[src/rtl/fir_ctrl_pkg.sv]
// Shared types and defaults for the FIR tap sequencer and its address counter.
package fir_ctrl_pkg;

  localparam int TAPS_DEFAULT   = 64;
  localparam int ADDR_W_DEFAULT = 6;

  typedef enum logic [1:0] {
    IDLE = 2'd0,
    ACC  = 2'd1,
    DONE = 2'd2
  } seq_state_e;

endpackage

[src/rtl/tap_counter.sv]
// Tap address counter: counts 0..TAPS-1, wraps to 0 after the last tap,
// and flags the last tap so the sequencer can leave the accumulate phase.
module tap_counter
  import fir_ctrl_pkg::*;
#(
  parameter int TAPS   = TAPS_DEFAULT,
  parameter int ADDR_W = ADDR_W_DEFAULT
) (
  input  logic              clk,
  input  logic              rst,
  input  logic              clr_i,
  input  logic              en_i,
  output logic [ADDR_W-1:0] count_o,
  output logic              last_o
);

  localparam logic [ADDR_W-1:0] LAST_IDX = ADDR_W'(TAPS - 1);

  logic [ADDR_W-1:0] count_q;
  logic [ADDR_W-1:0] count_d;
  logic              at_last;

  assign at_last = (count_q == LAST_IDX);

  // Wrapping at the last tap keeps the address inside 0..TAPS-1 at all times.
  always_comb begin
    count_d = count_q;
    if (clr_i) begin
      count_d = '0;
    end else if (en_i) begin
      count_d = at_last ? '0 : count_q + 1'b1;
    end
  end

  always_ff @(posedge clk) begin
    if (rst) begin
      count_q <= '0;
    end else begin
      count_q <= count_d;
    end
  end

  assign count_o = count_q;
  assign last_o  = at_last;

endmodule

[src/rtl/tap_sequencer.sv]
// Sequencer for the tapped shift register and MAC: accepts a sample, pulses
// shift, walks taps 0..TAPS-1 with the MAC enabled, then holds the result.
module tap_sequencer
  import fir_ctrl_pkg::*;
#(
  parameter int TAPS   = TAPS_DEFAULT,
  parameter int ADDR_W = ADDR_W_DEFAULT
) (
  input  logic              clk,
  input  logic              rst,
  input  logic              inValid,
  output logic              inReady,
  output logic              shift,
  output logic [ADDR_W-1:0] address,
  output logic              macEn,
  output logic              macFirst,
  output logic              macLast,
  output logic              outValid,
  input  logic              outReady,
  output logic              busy
);

  seq_state_e        state_q;
  seq_state_e        state_d;
  logic [ADDR_W-1:0] addr_q;
  logic              last_tap;
  logic              in_acc;

  assign in_acc = (state_q == ACC);

  // Held clear outside ACC so every sample starts from tap 0.
  tap_counter #(
    .TAPS  (TAPS),
    .ADDR_W(ADDR_W)
  ) u_tap_counter (
    .clk    (clk),
    .rst    (rst),
    .clr_i  (!in_acc),
    .en_i   (in_acc),
    .count_o(addr_q),
    .last_o (last_tap)
  );

  always_ff @(posedge clk) begin
    if (rst) begin
      state_q <= IDLE;
    end else begin
      state_q <= state_d;
    end
  end

  // Only inReady and shift depend on inputs; everything else decodes state.
  always_comb begin
    state_d = state_q;
    inReady = 1'b0;
    shift   = 1'b0;
    case (state_q)
      IDLE: begin
        inReady = 1'b1;
        if (inValid) begin
          shift   = 1'b1;
          state_d = ACC;
        end
      end
      ACC: begin
        if (last_tap) begin
          state_d = DONE;
        end
      end
      DONE: begin
        if (outReady) begin
          state_d = IDLE;
        end
      end
      default: begin
        state_d = IDLE;
      end
    endcase
  end

  assign address  = addr_q;
  assign macEn    = in_acc;
  assign macFirst = in_acc && (addr_q == '0);
  assign macLast  = in_acc && last_tap;
  assign outValid = (state_q == DONE);
  assign busy     = (state_q != IDLE);

endmodule
[config.mk]
export PLATFORM = asap7
export DESIGN_NAME = tap_sequencer
export DESIGN_NICKNAME = d
export VERILOG_FILES = /design/src/rtl/fir_ctrl_pkg.sv /design/src/rtl/tap_counter.sv /design/src/rtl/tap_sequencer.sv
export SDC_FILE = /design/constraint.sdc
export NUM_CORES = 1
export LEC_CHECK = 0
export ABC_AREA = 1
export BUFFER_PORTS_ARGS = -buffer_cell BUFx2_ASAP7_75t_R
export CAP_MARGIN = 20
export CORE_MARGIN = 1.5
export CORE_UTILIZATION = 40
export CORNER = TC
export CTS_CLUSTER_DIAMETER = 25
export CTS_CLUSTER_SIZE = 10
export DETAILED_ROUTE_END_ITERATION = 8
export PLACE_DENSITY = 0.69
export SYNTH_ARGS = -nofsm -noshare
export SYNTH_HDL_FRONTEND = slang
export SYNTH_SLANG_ARGS = --single-unit
[constraint.sdc]
# times in ps, capacitances in fF
create_clock -name clk -period 173 [get_ports clk]
set_input_delay 17.3 -clock clk [delete_from_list [all_inputs] [get_ports clk]]
set_output_delay 17.3 -clock clk [all_outputs]
set_load 2 [all_outputs]
* Word-level counts from Yosys, hierarchy flattened
Cells that the tools add are included.
** Operators by class
- Add/sub/neg operators :: 1
- Equality and inequality tests :: 6
- Muxes and demuxes :: 7
- Bitwise operators :: 1
- Reductions and logical operators :: 7
** Operators by type and width (number)
- 6-bit by 1-bit adder with 6-bit output, second input constant :: 1
- 6-bit equality test, second input constant :: 1
- 6-bit zero test :: 1
- 2-bit 2-to-1 mux :: 3
- 2-bit one-hot mux with 3 select lines :: 1
- 2-bit != test, second input constant :: 2
- 1-bit 2-to-1 mux :: 3
- 3-bit AND reduction :: 1
- 3-bit OR reduction :: 1
- 2-bit by 1-bit equality test with 1-bit output, second input constant :: 1
- 2-bit equality test, second input constant :: 1
- 1-bit logical AND :: 2
- 2-bit zero test :: 1
- 2-bit by 1-bit != test with 1-bit output, second input constant :: 1
- 2-bit nonzero test :: 1
- 1-bit NOT :: 1
** Storage, ports and cells
- Flip-flop bits (word level) :: 8
- Input port bits :: 4
- Output and inout bits :: 13
- Word-level logic and storage cells :: 24

* Depth between registers and ports, before layout
Gate-level depths: netlist of the first run.
- Depth in word-level cells :: 3
- Mapped depth :: 6
- Gate-level depth less buffers :: 5

* By module
Synthesis of the first run repeated with hierarchy kept, for this count alone.
** Unflattened totals
- Cells, all modules :: 68
- Area total of the unflattened synthesis :: 8.296 sq um
** Modules (own cells, without submodules)
- tap_counter :: instances 1, cells an instance 41, area an instance 4.826 sq um, seq. area each 1.750 sq um
- tap_sequencer :: instances 1, cells an instance 27, area an instance 3.470 sq um, seq. area each 0.583 sq um

* Worst setup path before layout of the first run
Ideal clock, no wire load.
- Kind :: reg2reg
- Start :: reg u_tap_counter.count_q[0], in the netlist u_tap_counter.count_o[0]
- End :: reg u_tap_counter.count_q[5], in the netlist u_tap_counter.count_o[5]
- Setup time :: 20.9 ps
- Arrival time :: 163.5 ps
- Data required time :: 152.1 ps
- Slack :: -11.4 ps
- Cell stages (with the launch flop) :: 5
- Path buffers :: 0
- Period minus slack after synthesis :: 184.4 ps
- Cell sequence :: DFFHQNx1 -> NOR2x2 -> NAND2x2 -> OAI21x1 -> AOI21x1
** On the way
- Cells in the longest elaborated chain, start to end :: 2
- Elaborated cells on any way between the ends :: 3
- Classes of those cells :: add/sub: 1; eq/ne: 1; reduce/logical: 1
** Ends and longest elaborated chain
- start: declaration :: line tap_counter.sv:19 : logic [ADDR_W-1:0] count_q;
- start signal: assignment :: line tap_counter.sv:39 : count_q <= count_d;
- branches (longest 2 deep; another with 6-bit by 1-bit adder with 6-bit output)
Parallel ways; which one is timed is not known.
A chain may end at the register's enable or synchronous reset.

* Final worst setup path of the first run
- Start :: reg u_tap_counter.count_q[2], in the netlist u_tap_counter.count_o[2]
- End :: out macFirst
** On the way
- Cells in the longest elaborated chain, start to end :: 2
** Ends and longest elaborated chain
- 6-bit zero test :: line tap_sequencer.sv:83 : assign macFirst = in_acc && (addr_q == '0);
- 1-bit logical AND :: line tap_sequencer.sv:83
- end: declaration :: line tap_sequencer.sv:16 : output logic macFirst,
Every way passes these cells.

==> results.cfg, run 1 <==
[outcome]
outcome = complete, but fails checks
failed_checks = negative setup slack

[clock_tree]
cts-htree-levels = 1
clk_pin_slew_worst_paths_ps = 16
cts_buffer_depth = 2
cts_tree = built
worst_skew_late_latency_ps = 38
cts_made_buffers = 3
cts_num_sinks = 8
clock_root_buffer = BUFx2_ASAP7_75t_R

[drt]
drtAntennaViolNets = 0
route.detailed.drc = 0
viasPerCell = 4.72
dr.pass1.iters = 2
m4_length_um = 11
route.detailed.wl_per_inst_um = 1.34
num_vias = 580
final_wirelength_um = 165
detailroute.wirelength.m3_um = 90
wl_m2_um = 55
first_iter_violations = 13

[placement]
place_inst = 106
hpwlAfterDp_um = 104
gpl.final_weighted_congestion = 0.507
place_ws_ps = -6.50
buffer_ports.inserted = 16

[global_routing]
global_route.overflow_total = 0
wire_length_of_the_first_global_routing_pass_um = 238
first_global_vias = 585
global_route.usage.total_pct = 3.85
grt_start_max_net_pins = 7

[worst_setup_path]
crit_slowest_cell = DFFHQNx1_ASAP7_75t_R
cp-endpoint = macFirst
cpLargestDelayFamily = flip-flops
critical_path_class = reg -> out
timing.critical_path.buf_inv = 2
endpoint_type_of_the_worst_setup_path = output pin
timing.critical_path.slowest_cell_delay_ps = 63
start_kind = flop
worst-endpoint-arrival_ps = 201
regToRegEndpoint = u_tap_counter.count_o[2]
crit_path_cell_trace = BUFx3, AND4x1, AND3x1, BUFx3
timing.critical_path.mode_cell = BUFx3_ASAP7_75t_R
logic_depth_of_the_worst_path_buffers_included = 4
reg2regPathDepth = 6
timing.reg2reg.setup_slack_ps = -32
rr_startpoint = u_tap_counter.count_o[3]
cp-startpoint = u_tap_counter.count_o[2]
crit_path_max_fanout = 2
worstPathRequired_ps = 156

[pwr]
pwr_density_cell_mw_per_mm2 = 11100
ir_drop_uv = 3240
p_leak_nw = 15.9

[sta]
timing.final.ws_setup_ps = -45.1
whs_ps = 4.52
finalCriticalPeriod_ps = 218
timing.final.setup_violations = 17
hold_viol = 0
finalMaxSlewViolations = 0
fmaxAchievable_mhz = 4580
rsz0062_at_grt = yes
setup_tns_ps = -392
final_min_period_over_clock_period_pct = 126
setup_skew_ps = 2.24
worst_pin_slew_ps = 85.8
worst_slew_slack_as_a_fraction_of_its_limit_pct = 73.2

[floorplan]
placementRows = 14
ioPinCount = 17
die_height_um = 7.04
initial_core_util_pct = 43.2
coreArea_um2 = 15.1
fp.dieW_um = 7.04
fp.dieArea_um2 = 49.6

[finish]
instances_no_fill = 123
layout.cells.most_common_list = 21 x BUFx3_ASAP7_75t_R, 14 x BUFx6f_ASAP7_75t_R, 8 x BUFx2_ASAP7_75t_R
postLayoutCoreUtil_pct = 80.8
area_growth_pct = 86.8
layout_commonest_cell = BUFx3_ASAP7_75t_R
design.final.nets = 101
antenna-diode-count = 0
drive_above_1_share_pct = 69.5

[synth]
synth.avg_cell_area_um2 = 0.126
synth.net_count = 56
synth.cell_area_um2 = 6.53
synth_warnings = 1
synth.top_cells.by_area = DFFHQNx1_ASAP7_75t_R 36%, NOR2x1_ASAP7_75t_R 8.0%, OAI21x1_ASAP7_75t_R 7.1%
yosysTopAreaCellShare_pct = 35.7
synth_largest_area_cell = DFFHQNx1_ASAP7_75t_R
postSynthRegisterBits = 8
synthDistinctLibCells = 17
synth.yosys.seq_area_share_pct = 35.7
post_synth_inst_count = 52

[min_path]
hold_wc_path_type = in -> reg

[run]
max_cap_violations = 0
-- worst reg2reg max path: stages, from the launching register on --
cell                  delay, ps
DFFHQNx1_ASAP7_75t_R         66
NOR2x2_ASAP7_75t_R           18
NAND2x2_ASAP7_75t_R          12
BUFx3_ASAP7_75t_R            20
BUFx6f_ASAP7_75t_R           17
OAI21x1_ASAP7_75t_R          42
NOR2x1_ASAP7_75t_R           21
-- where the power goes --
group | switching (W) | total, W | internal (W)
Clock | 0.0000188 | 0.0000366 | 0.0000178
Sequential | 0.00000133 | 0.0000584 | 0.0000570
Combinational | 0.0000165 | 0.0000404 | 0.0000239
-- synth_stat cells --
master	count
AND2x2_ASAP7_75t_R	3
AND3x1_ASAP7_75t_R	3
AND4x1_ASAP7_75t_R	1
AOI21x1_ASAP7_75t_R	3
BUFx6f_ASAP7_75t_R	1
DFFHQNx1_ASAP7_75t_R	8
INVx1_ASAP7_75t_R	8
INVx2_ASAP7_75t_R	2
INVx5_ASAP7_75t_R	1
NAND2x1_ASAP7_75t_R	3
NAND2x2_ASAP7_75t_R	2
NOR2x1_ASAP7_75t_R	6
NOR2x2_ASAP7_75t_R	3
OAI21x1_ASAP7_75t_R	4
OR2x4_ASAP7_75t_R	1
OR3x1_ASAP7_75t_R	1
XOR2x2_ASAP7_75t_R	2
-- stage by stage --
step	total power (W)	cell area, um2
global route	0.000139	12.2
global placement	0.0000866	9.33
CTS	0.000128	10.8
floorplan	0.0000751	6.53
detailed placement	0.0000867	9.33
finish	0.000135	12.2
-- cells by family after synthesis --
logic type                Yosys count  synth area share [%]
and+or+nand+nor                    23                  35.9
buffers and inverters              12                  10.9
DFF                                 8                  35.7
AOI/OAI and AO/OA                   7                  12.5
xor gates and xnor gates            2                  4.91
-- area by class of cell --
cell class	count	area (um2)
clock buffer	3	0.219
fill	79	2.90
inverter	11	0.685
multi-input combinational	32	3.78
sequential	8	2.35
tap	28	0.816
timing repair buffer	41	4.36
-- repair_timing --
item	CTS	global route
pin swaps	9	3
setup buffers	8	6
gates resized for setup	23	19
hold buffers	1	0
hold endpoints to repair	2	0
endpoints found under the setup margin	15	19
-- how the worst min path moves through the flow --
stage                     startpoint          to  slack [ps]  cells past startpoint
after detailed placement         rst  state_q[1]          35                      2
final                       outReady  state_q[1]           5                      3
after global routing        outReady  state_q[1]           4                      3
after global placement           rst  state_q[1]          35                      2
after CTS                   outReady  state_q[1]           5                      3
after floorplan                  rst  state_q[1]          12                      1
-- sequential cells by signal (all words and copies together) (netlist names) --
signal,count
state_q,2
u_tap_counter.count_o,6
-- layer usage --
metal	global-route usage, %	part of all wire, %	vias up
M5	2.80	4.8	0
M7	0	0	-
M6	0	0	0
M1	-	-	243
M2	6.06	33	303
M3	8.38	55	23
M4	1.58	6.7	11
No activity file was read; power rests on OpenSTA's default activity.
==> run 2: changes to the inputs <==
==> constraint.sdc (replaced) <==
# times in ps, capacitances in fF
create_clock -name clk -period 173 [get_ports clk]
set_input_delay 0 -clock clk [delete_from_list [all_inputs] [get_ports clk]]
set_output_delay 0 -clock clk [all_outputs]
set_load 2 [all_outputs]
==> results.cfg, run 2 (synthesis results as in run 1) <==
[clock_tree]
worst_skew_late_latency_ps = 37
cts_tree = built
clock_root_buffer = BUFx2_ASAP7_75t_R
cts_made_buffers = 3
cts-htree-levels = 1
clk_pin_slew_worst_paths_ps = 15
cts_buffer_depth = 2
cts_num_sinks = 8

[worst_setup_path]
timing.critical_path.mode_cell = BUFx3_ASAP7_75t_R
crit_path_cell_trace = BUFx3, AND4x1, AND3x1, BUFx3
critical_path_class = reg -> out
crit_slowest_cell = DFFHQNx1_ASAP7_75t_R
crit_path_max_fanout = 2
reg2regPathDepth = 5
start_kind = flop
worstPathRequired_ps = 173
worst-endpoint-arrival_ps = 198
timing.reg2reg.setup_slack_ps = -13
timing.critical_path.slowest_cell_delay_ps = 64
endpoint_type_of_the_worst_setup_path = output pin

[placement]
buffer_ports.inserted = 16
gpl.final_weighted_congestion = 0.475
hpwlAfterDp_um = 107
place_inst = 107

[drt]
viasPerCell = 4.74
final_wirelength_um = 159
route.detailed.drc = 0
first_iter_violations = 5
drtAntennaViolNets = 0
route.detailed.wl_per_inst_um = 1.30
dr.pass1.iters = 2
num_vias = 578

[pwr]
pwr_density_cell_mw_per_mm2 = 11200
p_leak_nw = 14.1
power.combinational.fraction_pct = 28.1
power.internal_w = 0.0000964
power_frac_seq_pct = 44.7
power.net_switching_w = 0.0000344
clock_power_share_pct = 27.1
share_of_total_power_consumed_by_net_switching_pct = 26.3
ir_drop_uv = 3350

[global_routing]
global_route.usage.total_pct = 3.59
first_global_vias = 561
grt_start_max_net_pins = 7
global_route.overflow_total = 0
wire_length_of_the_first_global_routing_pass_um = 225

[sta]
finalCriticalPeriod_ps = 198
timing.final.setup_violations = 11
rsz0062_at_grt = yes
fmaxAchievable_mhz = 5040
hold_viol = 0
setup_skew_ps = 1.98
finalMaxSlewViolations = 0
timing.final.ws_setup_ps = -25.4
worst_slew_slack_as_a_fraction_of_its_limit_pct = 75.0
final_min_period_over_clock_period_pct = 115
worst_pin_slew_ps = 79.9

[floorplan]
fp.dieW_um = 7.04
die_height_um = 7.04
coreArea_um2 = 15.1
initial_core_util_pct = 43.2
fp.dieArea_um2 = 49.6
placementRows = 14
ioPinCount = 17

[finish]
layout.cells.most_common_list = 21 x BUFx3_ASAP7_75t_R, 14 x BUFx2_ASAP7_75t_R, 8 x BUFx6f_ASAP7_75t_R
instances_no_fill = 122
area_growth_pct = 78.6
largest_register_ffs = 6
drive_above_1_share_pct = 67.0
layout_commonest_cell = BUFx3_ASAP7_75t_R
design.final.nets = 100
postLayoutCoreUtil_pct = 77.2
antenna-diode-count = 0

[outcome]
outcome = complete, but fails checks
failed_checks = negative setup slack

[run]
max_cap_violations = 0

[min_path]
timing.hold.worst_path_depth = 4
hold_wc_path_type = in -> reg
## run 2: path summary, 6_finish.rpt
| path | from | end |
|---|---|---|
| setup / recovery | u_tap_counter.count_o[3] | macFirst |
| hold / removal | outReady | state_q[1] |
| setup reg to reg | state_q[0] | u_tap_counter.count_o[5] |
| hold reg to reg | u_tap_counter.count_o[5] | u_tap_counter.count_o[5] |
## run 2: through the flow
step	cell area (um2)	total power [W]	TNS (ps)	setup slack (ps)	hold slack, ps
detailed placement	9.54	0.0000871	-4.46	-3.44	18.2
finish	11.7	0.000131	-123	-25.4	6.17
global placement	9.54	0.0000869	-0.677	-0.677	18.1
global route	11.7	0.000135	-221	-30.6	5.25
CTS	10.9	0.000125	-94.0	-23.7	1.86
floorplan	6.53	0.0000751	-39.5	-9.66	-5.29
## run 2: final cells by class
class / count / area, um2
Clock buffer: 3 / 0.219
Fill cell: 76 / 3.44
Inverter: 11 / 0.642
Multi-Input combinational cell: 32 / 3.83
Sequential cell: 8 / 2.35
Tap cell: 28 / 0.816
Timing Repair Buffer: 40 / 3.81
## run 2: routing by layer
layer	track usage [%]	vias up	routed length, um
M1	-	241	-
M2	7.45	290	63
M3	6.41	33	79
M4	1.17	14	8
M5	2.71	0	8
M6	0	0	0
M7	0	-	0
## run 2: critical path, delay by kind of cell (launching register included)
kind	cells	cell delay, ps
flip-flops	1	64
buffers and inverters	2	45
AND/OR/NAND/NOR	2	53
## run 2: timing repair
action | in CTS | in global routing
setup buffers | 7 | 3
pin swaps | 9 | 5
hold endpoints to repair | 2 | 0
setup endpoints to repair | 7 | 14
gates resized for setup | 11 | 17
hold buffers | 3 | 0
## run 2: power groups by stage
| stage | logic [W] | clock network [W] | registers, W |
|---|---|---|---|
| finish | 0.0000368 | 0.0000355 | 0.0000585 |
| global route | 0.0000384 | 0.0000377 | 0.0000586 |
| CTS | 0.0000311 | 0.0000357 | 0.0000585 |
| detailed placement | 0.0000270 | 0 | 0.0000601 |
| global placement | 0.0000268 | 0 | 0.0000601 |
| floorplan | 0.0000147 | 0 | 0.0000603 |
==> run 3: changes to the inputs <==
--- a/config.mk
+++ b/config.mk
@@ -5,16 +5,14 @@
 export SDC_FILE = /design/constraint.sdc
 export NUM_CORES = 1
 export LEC_CHECK = 0
-export ABC_AREA = 1
 export BUFFER_PORTS_ARGS = -buffer_cell BUFx2_ASAP7_75t_R
 export CAP_MARGIN = 20
-export CORE_MARGIN = 1.5
-export CORE_UTILIZATION = 40
+export CORE_AREA = 1.5 1.5 5.6 5.8
 export CORNER = TC
 export CTS_CLUSTER_DIAMETER = 25
 export CTS_CLUSTER_SIZE = 10
 export DETAILED_ROUTE_END_ITERATION = 8
-export PLACE_DENSITY = 0.69
+export DIE_AREA = 0 0 7.1 7.3
 export SYNTH_ARGS = -nofsm -noshare
 export SYNTH_HDL_FRONTEND = slang
 export SYNTH_SLANG_ARGS = --single-unit
==> results.cfg, run 3 <==
[worst_setup_path]
timing.critical_path.slowest_cell_delay_ps = 56
start_kind = flop
cp-startpoint = u_tap_counter.count_o[2]
timing.critical_path.buf_inv = 2
crit_path_max_fanout = 2
rr_startpoint = u_tap_counter.count_o[2]
crit_slowest_cell = DFFHQNx1_ASAP7_75t_R
endpoint_type_of_the_worst_setup_path = output pin
crit_path_cell_trace = OR5x1, OR4x1, INVx1, BUFx3
critical_path_class = reg -> out
cpLargestDelayFamily = simple AND/OR/NAND/NOR gates
worst-endpoint-arrival_ps = 220
worstPathRequired_ps = 173

[finish]
antenna-diode-count = 0
multi_input_comb_area_um2 = 2.65
postLayoutCoreUtil_pct = 58.0
largest_register_ffs = 6
ff_latch_area_um2 = 2.33
layout.cells.most_common_list = 16 x BUFx2_ASAP7_75t_R, 14 x BUFx3_ASAP7_75t_R, 9 x INVx1_ASAP7_75t_R
layout_commonest_cell = BUFx2_ASAP7_75t_R
filler_cell_count = 99
area_growth_pct = 75.7
drive_above_1_share_pct = 60.0
design.final.nets = 86

[drt]
first_iter_violations = 0
route.detailed.drc = 0
wl_m2_um = 44
route.detailed.wl_per_inst_um = 1.20
num_vias = 518
dr.pass1.iters = 1
drtAntennaViolNets = 0
m4_length_um = 6
detailroute.wirelength.m3_um = 67
viasPerCell = 4.71
final_wirelength_um = 132

[sta]
finalCriticalPeriod_ps = 220
setup_skew_ps = 1.69
final_min_period_over_clock_period_pct = 127
rsz0062_at_grt = yes
fmaxAchievable_mhz = 4540
timing.final.ws_setup_ps = -47.4
setup_tns_ps = -152
finalMaxSlewViolations = 0
worst_slew_slack_as_a_fraction_of_its_limit_pct = 85.3
hold_viol = 0
timing.final.setup_violations = 9
worst_pin_slew_ps = 47.1

[synth]
synth_top_cells_by_count = 11 x INVx1_ASAP7_75t_R, 8 x DFFHQNx1_ASAP7_75t_R, 5 x AND2x2_ASAP7_75t_R, 5 x AND3x1_ASAP7_75t_R
synth.yosys.seq_area_share_pct = 43.1
synth_largest_area_cell = DFFHQNx1_ASAP7_75t_R
synth.top_cells.by_area = DFFHQNx1_ASAP7_75t_R 43%, INVx1_ASAP7_75t_R 8.9%, AND2x2_ASAP7_75t_R 8.1%
synthDistinctLibCells = 17
synth.avg_cell_area_um2 = 0.120
yosys.cell_count.top_type = INVx1_ASAP7_75t_R
yosys_most_used_dff = DFFHQNx1_ASAP7_75t_R
synth.cell_area_um2 = 5.41
postSynthRegisterBits = 8
asyncSetResetFlopFracSynth_pct = 0
synth.net_count = 49
yosysTopAreaCellShare_pct = 43.1
post_synth_inst_count = 45
synth_warnings = 1

[clock_tree]
clock_root_buffer = BUFx2_ASAP7_75t_R
cts_tree = built
cts_buffer_depth = 2
cts_num_sinks = 8
worst_skew_late_latency_ps = 37
cts-htree-levels = 1
cts_made_buffers = 3
clk_pin_slew_worst_paths_ps = 16

[global_routing]
global_route.overflow_total = 0
wire_length_of_the_first_global_routing_pass_um = 210
first_global_vias = 514
grt_start_max_net_pins = 7
global_route.usage.total_pct = 3.38

[floorplan]
fp.dieW_um = 7.10
placementRows = 15
coreArea_um2 = 16.4
fp.dieArea_um2 = 51.8
initial_core_util_pct = 33.0
die_height_um = 7.30
ioPinCount = 17

[pwr]
pwr_density_cell_mw_per_mm2 = 12100
ir_drop_uv = 3090
design_power_total_w = 0.000115
p_leak_nw = 10.7

[min_path]
hold_wc_path_type = in -> reg
timing.hold.worst.start = outReady

[outcome]
outcome = complete, but fails checks
failed_checks = negative setup slack

[run]
max_cap_violations = 0

[placement]
hpwlAfterDp_um = 99.9
buffer_ports.inserted = 16
gpl.final_weighted_congestion = 0.462
==> run 3: cells by family after synthesis <==
family          Yosys count  synth area share (%)
flops                     8                  43.1
simple gates             19                  32.1
buf+inv                  11                  8.89
compound gates            5                  9.97
xor+xnor                  2                  5.93
==> run 3: repair_timing <==
item,in CTS,in global routing
hold buffers,3,0
setup buffers,3,4
resized for setup,10,8
setup endpoints to repair,7,14
pin swaps,6,5
endpoints found under the hold margin,1,0
==> run 3: per-stage QoR <==
stage          hold WS (ps)  cells  area [um2]  setup slack, ps
6_report               2.48    110        9.51            -47.4
5_1_grt                3.32    110        9.51            -53.3
4_1_cts                2.23    107        9.01            -49.4
3_5_place_dp           14.0     98        8.06            -26.1
3_3_place_gp           13.6     98        8.06            -23.9
2_1_floorplan         -5.29     45        5.41            -23.4
==> run 3: worst register-to-register path, stage by stage, from the launching register on <==
cell,delay [ps]
DFFHQNx1_ASAP7_75t_R,56
OR5x1_ASAP7_75t_R,54
OR4x1_ASAP7_75t_R,42
BUFx3_ASAP7_75t_R,21
AOI21x1_ASAP7_75t_R,11
==> run 3: worst paths after layout <==
path / slack [ps] / cells past startpoint / end
worst max-delay path: -47 / 4 / macLast
worst max register to register: -23 / 4 / state_q[1]
worst min register to register: 73 / 2 / u_tap_counter.count_o[5]
worst min-delay path: 2 / 4 / state_q[1]
==> run 3: routing by layer <==
layer / track usage, % / vias up / part of all wire (%)
M7: 0 / - / 0
M6: 0 / 0 / 0
M5: 3.39 / 0 / 9.8
M4: 0.811 / 18 / 4.5
M3: 6.75 / 32 / 51
M2: 5.76 / 252 / 33
M1: - / 216 / -
==> run 3: power breakdown <==
| group | switching (W) | leakage, nW | internal [W] |
|---|---|---|---|
| clock | 0.0000186 | 0.205 | 0.0000177 |
| sequential | 0.000000528 | 1.77 | 0.0000560 |
| combinational | 0.00000921 | 8.72 | 0.0000131 |
| total | 0.0000283 | 10.7 | 0.0000869 |
==> run 3: area by class of cell <==
cell class | count | area share [%]
flip-flops and latches | 8 | 24.5
inverters | 11 | 5.52
multi-input cells | 26 | 27.9
clock buffers | 3 | 2.30
well taps | 30 | 9.20
repair buffers | 32 | 30.5
